==> config.mk <==
export PLATFORM = asap7
export DESIGN_NAME = muntjac_dcache_bridge
export DESIGN_NICKNAME = d
export VERILOG_FILES = /design/src/rtl/muntjac_pkg.sv /design/src/rtl/muntjac_dcache_bridge_align.sv /design/src/rtl/muntjac_dcache_bridge.sv
export SDC_FILE = /design/constraint.sdc
export NUM_CORES = 1
export LEC_CHECK = 0
export ABC_AREA = 1
export BUFFER_PORTS_ARGS = -buffer_cell BUFx4_ASAP7_75t_R
export CORE_ASPECT_RATIO = 1.2
export CORE_MARGIN = 1
export CORE_UTILIZATION = 45
export CORNER = TC
export CTS_BUF_LIST = BUFx16f_ASAP7_75t_R
export CTS_CLUSTER_DIAMETER = 5
export DETAILED_ROUTE_END_ITERATION = 16
export PLACE_DENSITY = 0.73
export SYNTH_ARGS = -nofsm -noshare
export SYNTH_HDL_FRONTEND = slang
export SYNTH_SLANG_ARGS = --single-unit
==> constraint.sdc <==
# times in ps, capacitances in fF
create_clock -name clk_i -period 780 [get_ports clk_i]
set_clock_uncertainty 5 [all_clocks]
set_input_delay 78 -clock clk_i [delete_from_list [all_inputs] [get_ports clk_i]]
set_output_delay 78 -clock clk_i [all_outputs]
set_load 0.5 [all_outputs]
==> src/rtl/muntjac_pkg.sv <==
// muntjac_pkg: memory op, extension and exception types shared by the data-cache path
package muntjac_pkg;
  typedef enum logic [2:0] {
    MEM_LOAD  = 3'd0,
    MEM_STORE = 3'd1,
    MEM_LR    = 3'd2,
    MEM_SC    = 3'd3,
    MEM_AMO   = 3'd4
  } mem_op_e;
  typedef enum logic [1:0] {
    SizeExtZero   = 2'd0,
    SizeExtSigned = 2'd1,
    SizeExtOne    = 2'd2
  } size_ext_e;
  typedef enum logic [3:0] {
    EXC_CAUSE_INSN_ADDR_MISA     = 4'd0,
    EXC_CAUSE_LOAD_MISALIGN      = 4'd4,
    EXC_CAUSE_LOAD_ACCESS_FAULT  = 4'd5,
    EXC_CAUSE_STORE_MISALIGN     = 4'd6,
    EXC_CAUSE_STORE_ACCESS_FAULT = 4'd7
  } exc_cause_e;
  typedef struct packed {
    exc_cause_e  cause;
    logic [63:0] tval;
  } exception_t;
endpackage

==> src/rtl/muntjac_dcache_bridge_align.sv <==
// muntjac_dcache_bridge_align: byte-lane strobe/data placement and load extract/extend
module muntjac_dcache_bridge_align
  import muntjac_pkg::*;
(
  input  logic [2:0]  offset_i,
  input  logic [1:0]  size_i,
  input  size_ext_e   ext_i,
  input  logic [63:0] wvalue_i,
  input  logic [63:0] rdata_i,
  output logic [7:0]  wstrb_o,
  output logic [63:0] wdata_o,
  output logic [63:0] rvalue_o
);
  logic [7:0]  lanes;
  logic [63:0] shifted, mask, fill;
  logic        msb;
  // 8-bit wrap makes size 3 yield 8'hFF
  assign lanes   = (8'd1 << (4'd1 << size_i)) - 8'd1;
  assign wstrb_o = lanes << offset_i;
  assign wdata_o = wvalue_i << {offset_i, 3'b000};
  assign shifted = rdata_i >> {offset_i, 3'b000};
  always_comb begin
    mask     = size_i == 2'd0 ? 64'hFF : size_i == 2'd1 ? 64'hFFFF : size_i == 2'd2 ? 64'hFFFF_FFFF : '1;
    msb      = size_i == 2'd0 ? shifted[7] : size_i == 2'd1 ? shifted[15] : size_i == 2'd2 ? shifted[31] : shifted[63];
    fill     = ext_i == SizeExtSigned ? {64{msb}} : ext_i == SizeExtOne ? '1 : '0;
    rvalue_o = (shifted & mask) | (fill & ~mask);
  end
endmodule

==> src/rtl/muntjac_dcache_bridge.sv <==
// muntjac_dcache_bridge: single-outstanding bridge from the pipeline dcache port to a simple memory bus
module muntjac_dcache_bridge
  import muntjac_pkg::*;
#(
  parameter int PhysAddrWidth = 56
) (
  input  logic        clk_i,
  input  logic        rst_ni,
  input  logic        dcache_req_valid,
  output logic        dcache_req_ready,
  input  logic [63:0] dcache_req_address,
  input  logic [63:0] dcache_req_value,
  input  mem_op_e     dcache_req_op,
  input  logic [1:0]  dcache_req_size,
  input  size_ext_e   dcache_req_size_ext,
  output logic        dcache_resp_valid,
  output logic [63:0] dcache_resp_value,
  output logic        dcache_ex_valid,
  output exception_t  dcache_ex_exception,
  input  logic        dcache_notif_valid,
  input  logic        dcache_notif_reason,
  output logic        dcache_notif_ready,
  output logic        mem_req_valid,
  input  logic        mem_req_ready,
  output logic [63:0] mem_req_addr,
  output logic        mem_req_we,
  output logic [63:0] mem_req_wdata,
  output logic [7:0]  mem_req_wstrb,
  input  logic        mem_resp_valid,
  input  logic [63:0] mem_resp_rdata
);
  localparam logic [1:0] IDLE = 2'd0, MEM_REQ = 2'd1, MEM_WAIT = 2'd2, EXC = 2'd3;
  logic [1:0]  state_q, state_d;
  logic [63:0] addr_q, value_q, resp_value_q, load_value;
  mem_op_e     op_q;
  logic [1:0]  size_q;
  size_ext_e   ext_q;
  exc_cause_e  cause_q, cause_d;
  logic        resp_valid_q, ex_valid_q;
  logic        accept, is_load, misa, oor, bad, mem_done;
  logic        unused_notif_reason;
  assign unused_notif_reason = dcache_notif_reason;
  assign dcache_req_ready   = state_q == IDLE && !dcache_notif_valid;
  assign dcache_notif_ready = state_q == IDLE;
  assign accept   = dcache_req_valid && dcache_req_ready;
  assign mem_done = state_q == MEM_WAIT && mem_resp_valid;
  assign is_load  = dcache_req_op == MEM_LOAD;
  assign misa     = |(dcache_req_address[2:0] & ((3'd1 << dcache_req_size) - 3'd1));
  assign oor      = |(dcache_req_address >> PhysAddrWidth);
  assign bad      = misa || oor || !(is_load || dcache_req_op == MEM_STORE);
  // Misalignment wins over range; unsupported ops report as store access faults
  always_comb begin
    cause_d = misa ? (is_load ? EXC_CAUSE_LOAD_MISALIGN : EXC_CAUSE_STORE_MISALIGN) :
              oor  ? (is_load ? EXC_CAUSE_LOAD_ACCESS_FAULT : EXC_CAUSE_STORE_ACCESS_FAULT) :
                     EXC_CAUSE_STORE_ACCESS_FAULT;
  end
  always_comb begin
    state_d = state_q;
    unique case (state_q)
      IDLE:     if (accept) state_d = bad ? EXC : MEM_REQ;
      MEM_REQ:  if (mem_req_ready) state_d = MEM_WAIT;
      MEM_WAIT: if (mem_resp_valid) state_d = IDLE;
      default:  state_d = IDLE;
    endcase
  end
  always_ff @(posedge clk_i) begin
    if (!rst_ni) begin
      state_q      <= IDLE;
      addr_q       <= '0;
      value_q      <= '0;
      op_q         <= MEM_LOAD;
      size_q       <= '0;
      ext_q        <= SizeExtZero;
      cause_q      <= EXC_CAUSE_INSN_ADDR_MISA;
      resp_valid_q <= 1'b0;
      ex_valid_q   <= 1'b0;
      resp_value_q <= '0;
    end else begin
      state_q      <= state_d;
      resp_valid_q <= mem_done;
      ex_valid_q   <= state_q == EXC;
      if (accept) begin
        addr_q  <= dcache_req_address;
        value_q <= dcache_req_value;
        op_q    <= dcache_req_op;
        size_q  <= dcache_req_size;
        ext_q   <= dcache_req_size_ext;
        cause_q <= cause_d;
      end
      if (mem_done) resp_value_q <= op_q == MEM_LOAD ? load_value : '0;
    end
  end
  muntjac_dcache_bridge_align u_align (
    .offset_i (addr_q[2:0]),
    .size_i   (size_q),
    .ext_i    (ext_q),
    .wvalue_i (value_q),
    .rdata_i  (mem_resp_rdata),
    .wstrb_o  (mem_req_wstrb),
    .wdata_o  (mem_req_wdata),
    .rvalue_o (load_value)
  );
  assign mem_req_valid       = state_q == MEM_REQ;
  assign mem_req_addr        = {addr_q[63:3], 3'b000};
  assign mem_req_we          = op_q == MEM_STORE;
  assign dcache_resp_valid   = resp_valid_q;
  assign dcache_resp_value   = resp_value_q;
  assign dcache_ex_valid     = ex_valid_q;
  assign dcache_ex_exception = '{cause: cause_q, tval: addr_q};
endmodule

==> flow_metrics.env, run 1 <==
export IMPL_run_status="completed"
export IMPL_cts_root_buffer="BUFx16f_ASAP7_75t_R"
export IMPL_reg2reg_to="dcache_resp_value[60]"
export IMPL_peakVddDrop_mv=2.319
export IMPL_die_width_um=20.67
export IMPL_overflow=0
export IMPL_hold_buffers=0
export IMPL_hold_viol=0
export IMPL_synth_seq_area_share_pct=31.92
export IMPL_initial_core_util_pct=45.62
export IMPL_htree_num_levels=1
export IMPL_drt_first_pass_iters=4
export IMPL_non_filler_instance_count_after_layout=2152
export IMPL_setup_viol_count_final=0
export IMPL_n_fill_cell=2248
export IMPL_transition_time_at_the_pin_with_the_least_slew_margin_ps=274.8
export IMPL_synth_area_leader_cell="DFFHQNx1_ASAP7_75t_R"
export IMPL_cp_startpoint="addr_q[0]"
export IMPL_yosys_cell_count_top_type="DFFHQNx1_ASAP7_75t_R"
export IMPL_routed_wirelength_um=5789
export IMPL_reg2reg_depth=13
export IMPL_total_routing_usage_gr_pct=13.39
export IMPL_die_y_um=24.40
export IMPL_worst_r2r_startpoint="addr_q[0]"
export IMPL_via_count=15700
export IMPL_fin_setup_tns_ps=0
export IMPL_syn_std_cell_area_um2=188.2
export IMPL_antennaDiodeCount=0
export IMPL_worst_setup_path_start_kind="flop"
export IMPL_post_place_ws_ps=215.6
export IMPL_final_net_count=2170
export IMPL_drc=0
export IMPL_synth_top_cells_by_area="DFFHQNx1_ASAP7_75t_R 32%, OA21x2_ASAP7_75t_R 11%, NAND2x1_ASAP7_75t_R 7.5%, BUFx2_ASAP7_75t_R 7.2%, AND2x2_ASAP7_75t_R 6.6%"
export IMPL_power_density_nw_per_um2=4784
export IMPL_max_slew_margin_pct=14.12
export IMPL_max_freq_mhz=1636
export IMPL_placed_cells=2094
export IMPL_worst_path_max_fanout=80
export IMPL_cts_root_to_sink_buffers=3
export IMPL_synth_ff_latch_count=206
export IMPL_pin_count=480
export IMPL_drv_cap=0
export IMPL_synth_cell_type_count=31
export IMPL_dpl_hpwl_um=4387
export IMPL_final_setup_slack_of_the_worst_path_ps=168.6
export IMPL_cts_inserted_buffers=31
export IMPL_holdCritPathClass="input pin to flop"
export IMPL_hold_start="dcache_req_value[48]"
export IMPL_clock_tree_from_tritoncts="done"
export IMPL_cp_end_kind="flop"
export IMPL_routed_wire_length_per_instance_um=2.690
export IMPL_syn_mean_instance_area_um2=0.1152
export IMPL_rrSetupSlack_ps=169
export IMPL_fp_dieArea_um2=504.3
export IMPL_static_leakage_power_nw=253.6
export IMPL_critPathKind="flop to flop"
export IMPL_finalWeightedCongestion=0.6107
export IMPL_hold_slack_ps=23.98
export IMPL_postSynthCellCount=1634
export IMPL_first_iter_violations=284
export IMPL_cells_along_the_critical_path="BUFx6f, BUFx24, NAND2x1, NOR2x1, NAND2x1, NAND3x1, AOI21x1, OAI21x1, NAND2x1, AOI21x1, BUFx3, OAI21x1, AOI21x1"
export IMPL_core_region_area_um2=412.5
export IMPL_ant_nets=0
export IMPL_arrival_ps=666
export IMPL_slowest_stage="NOR2x1_ASAP7_75t_R"
export IMPL_placement_io_buffers=474
export IMPL_netlist_area_leader_share_pct=31.92
export IMPL_layout_worst_path_cycle_share_pct=78.39
export IMPL_path_clk_slew_ps=12
export IMPL_ys_warnings_count=1
export IMPL_grt_max_degree=140
export IMPL_layout_area_overhead_vs_synth_pct=29.34
export IMPL_synthArstFlopShare_pct=0
export IMPL_cts_repair_resized=0
export IMPL_period_minus_slack_ps=611.4
export IMPL_drive_above_1_share_pct=48.64
export IMPL_routed_via_density=7.294
export IMPL_cp_required_ps=835
export IMPL_largest_stage_delay_on_the_critical_path_ps=77
export IMPL_clock_latency_ps=79
export IMPL_drv_slew=0
export IMPL_yosys_top_cells_count="206 x DFFHQNx1_ASAP7_75t_R, 203 x OA21x2_ASAP7_75t_R, 187 x BUFx2_ASAP7_75t_R"
export IMPL_cts_sinks=206
export IMPL_post_route_util_pct=59.00
export IMPL_holdPathStages=2
export IMPL_post_cts_setup_repair_bufs=0
export IMPL_grt_pass1_vias=14880
export IMPL_synthFlopType="DFFHQNx1_ASAP7_75t_R"
export IMPL_first_pass_grt_wire_length_um=8419
export IMPL_rsz0062_at_grt="false"
export IMPL_floorplan_rows=82
export IMPL_hold_path_endpoint="value_q[48]"
[cell usage in the layout, fill, tap and decap left out, drive strengths merged]
cell type    n
AO221       26
AND3        22
AO22        32
AOI21       96
OA211       56
OAI21       76
OA21       203
TIELO        4
NAND3        1
AOI211       2
NOR3         1
OR3          7
DFFHQN     206
BUF        528
AOI221       1
AOI22        6
NOR2        74
AO21       121
NAND2      164
OR4          2
AND2       143
AO32         5
INV        201
OR2          6
CKINVDC      5
[report_power, final]
group	switching [mW]	total [mW]	internal [mW]	leakage (nW)
Clock	0.182	0.504	0.322	20.6
Combinational	0.140	0.305	0.164	187
Sequential	0.0125	0.356	0.343	46.0
Total	0.335	1.16	0.830	254
[logic make-up after synthesis]
logic type / Yosys count / share of synthesized area [%]
AO/OA/AOI/OAI: 624 / 36.08
AND/OR/NAND/NOR: 420 / 19.71
flip-flops: 206 / 31.92
buffers and inverters: 383 / 12.26
other: 1 / 0.02325
[per-stage QoR]
step,total power [mW],instance area (um2)
global placement,0.6642,228.5
detailed placement,0.6655,228.5
finish,1.164,243.4
global route,1.193,243.4
floorplan,0.5659,188.3
CTS,1.167,242.9
[critical path: cells and delay by family (launching register included)]
family	cells	cell delay (ps)
and+or+nand+nor	5	163
DFF	1	68
buffers and inverters	3	150
AOI/OAI and AO/OA	5	143
[sequential cells by signal (all words and copies together) (netlist names)]
signal and cells:
addr_q 64, cause_q 3, dcache_ex_valid 1, dcache_resp_valid 1, dcache_resp_value 64, ext_q 2
op_q 3, size_q 2, state_q 2, value_q 64
[final cells by class]
class,count,area [um2],area share (%)
Timing Repair Buffer,493,50.68,20.82
Sequential cell,206,60.11,24.70
Tap cell,164,4.782,1.965
Tie cell,4,0.1750,0.07189
Inverter,184,8.223,3.379
Clock inverter,22,3.178,1.306
Clock buffer,35,11.23,4.613
Multi-Input combinational cell,1044,105.0,43.14
[worst max-delay path by stage]
stage                                 end  cells past startpoint
floorplan               mem_req_wdata[53]                      9
detailed placement  dcache_resp_value[60]                     12
finish              dcache_resp_value[60]                     13
CTS                 dcache_resp_value[48]                     12
global route        dcache_resp_value[46]                     13
global placement    dcache_resp_value[43]                     12
[routing by layer]
layer | routed length, um | track usage (%)
M7 | 0 | 0
M6 | 0 | 0
M5 | 479 | 6.591
M4 | 766 | 6.606
M3 | 2688 | 26.48
M2 | 1855 | 26.17
Power figures use the tool's default switching activity.
==> run 2, diff against run 1 <==
--- a/config.mk
+++ b/config.mk
@@ -5,7 +5,7 @@
 export SDC_FILE = /design/constraint.sdc
 export NUM_CORES = 1
 export LEC_CHECK = 0
-export ABC_AREA = 1
+export ABC_AREA = 0
 export BUFFER_PORTS_ARGS = -buffer_cell BUFx4_ASAP7_75t_R
 export CORE_ASPECT_RATIO = 1.2
 export CORE_MARGIN = 1
==> constraint.sdc (replaced) <==
# times in ps, capacitances in fF
create_clock -name clk_i -period 640 [get_ports clk_i]
set_clock_uncertainty 5 [all_clocks]
set_input_delay 64 -clock clk_i [delete_from_list [all_inputs] [get_ports clk_i]]
set_output_delay 64 -clock clk_i [all_outputs]
set_load 0.5 [all_outputs]
==> run 2 against run 1 <==
Against the previous run:
- routed wire length is 3.1% higher
- worst setup slack worse by 60 ps
- total power is 25% higher
- sequential cell count stayed put
- highest routed layer unchanged
- synthesized area is 0.51% higher
- core utilization is 0.19 points lower
==> flow_metrics.env, run 2 <==
export IMPL_run_status="completed"
export IMPL_cp_startpoint="addr_q[0]"
export IMPL_static_leakage_power_nw=252.9
export IMPL_pin_count=480
export IMPL_routed_wirelength_um=5967
export IMPL_cts_root_to_sink_buffers=3
export IMPL_worst_r2r_startpoint="addr_q[1]"
export IMPL_via_count=16550
export IMPL_grt_max_degree=163
export IMPL_worst_setup_path_start_kind="flop"
export IMPL_m4WireLength_um=722
export IMPL_ys_warnings_count=1
export IMPL_layout_commonest_cell="BUFx4_ASAP7_75t_R"
export IMPL_drt_first_pass_iters=5
export IMPL_setup_viol_count_final=0
export IMPL_kind_of_cell_with_the_highest_combined_delay_on_the_critical_path="compound AO/OA/AOI/OAI gates"
export IMPL_hold_viol=0
export IMPL_hold_slack_ps=25.46
export IMPL_wl_m3_um=2848
export IMPL_yosys_cell_count_top_type="INVx1_ASAP7_75t_R"
export IMPL_drc=0
export IMPL_netlist_area_leader_share_pct=31.76
export IMPL_floorplan_rows=82
export IMPL_slowest_stage="OA211x2_ASAP7_75t_R"
export IMPL_final_net_count=2177
export IMPL_reg2reg_to="dcache_resp_value[11]"
export IMPL_drv_cap=0
export IMPL_path_clk_slew_ps=11
export IMPL_placement_io_buffers=474
export IMPL_ant_nets=0
export IMPL_mostFrequentLayoutCells="474 x BUFx4_ASAP7_75t_R, 215 x INVx1_ASAP7_75t_R, 203 x DFFHQNx1_ASAP7_75t_R, 197 x OA211x2_ASAP7_75t_R, 142 x AO21x1_ASAP7_75t_R"
export IMPL_finalWeightedCongestion=0.6293
export IMPL_power_density_nw_per_um2=5982
export IMPL_rrSetupSlack_ps=153
export IMPL_die_width_um=20.71
export IMPL_first_pass_grt_wire_length_um=8633
export IMPL_holdCritPathClass="input pin to flop"
export IMPL_postSynthCellCount=1651
export IMPL_syn_mean_instance_area_um2=0.1146
export IMPL_cts_root_buffer="BUFx16f_ASAP7_75t_R"
export IMPL_rsz0062_at_grt="false"
export IMPL_transition_time_at_the_pin_with_the_least_slew_margin_ps=302.7
export IMPL_reg2reg_depth=8
export IMPL_syn_std_cell_area_um2=189.1
export IMPL_hold_buffers=0
export IMPL_total_routing_usage_gr_pct=13.61
export IMPL_initial_core_util_pct=45.72
export IMPL_htree_num_levels=2
export IMPL_layout_worst_path_cycle_share_pct=83.09
export IMPL_drv_slew=0
export IMPL_cts_sinks=206
export IMPL_synth_cell_type_count=35
export IMPL_grt_pass1_vias=15150
export IMPL_fp_dieArea_um2=506.6
export IMPL_number_of_gates_on_the_worst_path_with_buffers_counted=6
export IMPL_first_iter_violations=561
export IMPL_antennaDiodeCount=0
export IMPL_largest_stage_delay_on_the_critical_path_ps=99
export IMPL_post_cts_setup_repair_bufs=0
export IMPL_overflow=0
export IMPL_period_minus_slack_ps=531.7
export IMPL_clock_latency_ps=74
export IMPL_placed_cells=2099
export IMPL_synthArstFlopShare_pct=0
export IMPL_dpl_hpwl_um=4380
export IMPL_cp_required_ps=571
export IMPL_max_freq_mhz=1881
export IMPL_n_fill_cell=2240
export IMPL_peakVddDrop_mv=3.281
export IMPL_synth_seq_area_share_pct=31.76
export IMPL_die_y_um=24.46
export IMPL_routed_wire_length_per_instance_um=2.765
export IMPL_yosys_top_cells_count="215 x INVx1_ASAP7_75t_R, 206 x DFFHQNx1_ASAP7_75t_R, 198 x BUFx2_ASAP7_75t_R"
export IMPL_synthFlopType="DFFHQNx1_ASAP7_75t_R"
export IMPL_setup_worst_path_end="mem_req_wdata[49]"
export IMPL_cells_along_the_critical_path="BUFx6f, OA211x2, AO21x1, OR2x2, OA21x2, BUFx4"
export IMPL_synth_ff_latch_count=206
export IMPL_cts_repair_resized=0
export IMPL_cp_end_kind="output pin"
export IMPL_highest_layer="M5"
export IMPL_layout_area_overhead_vs_synth_pct=28.64
export IMPL_m2_length_um=1894
export IMPL_core_region_area_um2=413.7
export IMPL_critPathKind="flop to output pin"
export IMPL_clock_tree_from_tritoncts="done"
export IMPL_critical_path_buf_inv_count=2
export IMPL_routed_via_density=7.671
export IMPL_cts_inserted_buffers=34
export IMPL_max_slew_margin_pct=5.414
export IMPL_arrival_ps=463
export IMPL_synth_top_cells_by_area="DFFHQNx1_ASAP7_75t_R 32%, OA211x2_ASAP7_75t_R 12%, BUFx2_ASAP7_75t_R 7.6%, AO21x1_ASAP7_75t_R 6.6%, OR2x2_ASAP7_75t_R 5.9%"
export IMPL_drive_above_1_share_pct=52.66
export IMPL_non_filler_instance_count_after_layout=2158
export IMPL_synth_area_leader_cell="DFFHQNx1_ASAP7_75t_R"
export IMPL_fin_setup_tns_ps=0
export IMPL_worst_path_max_fanout=132
==> run 2: cell types whose count changed in the layout (fill, tap and decap cells not counted), moves of 35 or more <==
cell / delta
NAND2x1_ASAP7_75t_R: -39
OAI21x1_ASAP7_75t_R: -69
OA211x2_ASAP7_75t_R: +141
OR2x2_ASAP7_75t_R: +121
AOI21x1_ASAP7_75t_R: -86
OAI22x1_ASAP7_75t_R: +37
INVx1_ASAP7_75t_R: +35
AND2x2_ASAP7_75t_R: -40
OA21x2_ASAP7_75t_R: -148
==> run 2: logic make-up after synthesis <==
logic type | Yosys count | synth area share (%)
xor gates and xnor gates | 1 | 0.08480
and+or+nand+nor | 498 | 23.66
AOI/OAI and AO/OA | 522 | 31.22
buffers and inverters | 423 | 13.25
other | 1 | 0.02313
DFF | 206 | 31.76
==> run 2: layout make-up <==
type | count | area [um2] | area share (%)
Inverter | 216 | 9.535 | 3.919
Multi-Input combinational cell | 1021 | 104.0 | 42.73
Sequential cell | 206 | 60.14 | 24.72
Tap cell | 164 | 4.782 | 1.966
Timing Repair Buffer | 488 | 49.95 | 20.53
Clock buffer | 39 | 12.51 | 5.142
Tie cell | 4 | 0.1750 | 0.07191
Clock inverter | 20 | 2.245 | 0.9229
==> run 2: how the worst min path moves through the flow <==
| stage | start | endpoint | slack [ps] | cells after the start |
|---|---|---|---|---|
| final | dcache_req_address[44] | addr_q[44] | 25 | 2 |
| after global routing | dcache_req_address[52] | addr_q[52] | 22 | 2 |
| after CTS | dcache_req_address[7] | addr_q[7] | 22 | 2 |
| after detailed placement | dcache_resp_value[32] | dcache_resp_value[32] | 48 | 1 |
| after global placement | dcache_resp_value[59] | dcache_resp_value[59] | 47 | 1 |
| after floorplan | dcache_resp_value[11] | dcache_resp_value[11] | 46 | 1 |
==> run 2: worst reg2reg max path, stage by stage, from the launching register on <==
cell	delay (ps)
DFFHQNx3_ASAP7_75t_R	71
BUFx3_ASAP7_75t_R	58
AND2x2_ASAP7_75t_R	37
AO21x2_ASAP7_75t_R	21
AND3x1_ASAP7_75t_R	35
NOR3x2_ASAP7_75t_R	25
OR3x1_ASAP7_75t_R	110
OA211x2_ASAP7_75t_R	86
OAI22x1_ASAP7_75t_R	17
==> run 2: through the flow <==
step	total power [mW]	utilization, %	setup WS [ps]	area [um2]
floorplan	0.6928	-	281.9	189.3
global placement	0.8150	55.25	163.7	228.5
detailed placement	0.8167	55.25	159.2	228.5
CTS	1.458	58.82	147.3	243.3
global route	1.491	58.82	127.1	243.3
finish	1.455	58.82	108.3	243.3
==> run 2: metal layers <==
metal / GRT usage (%) / vias to the layer above
M7: 0 / -
M6: 0 / 0
M5: 6.401 / 0
M4: 5.003 / 404
M3: 27.53 / 1283
M2: 27.80 / 8694
M1: - / 6173
==> run 2: report_power, final <==
group          internal (mW)  switching [mW]
Sequential             0.417          0.0142
Combinational          0.218           0.161
Clock                  0.429           0.216
Total                   1.06           0.391
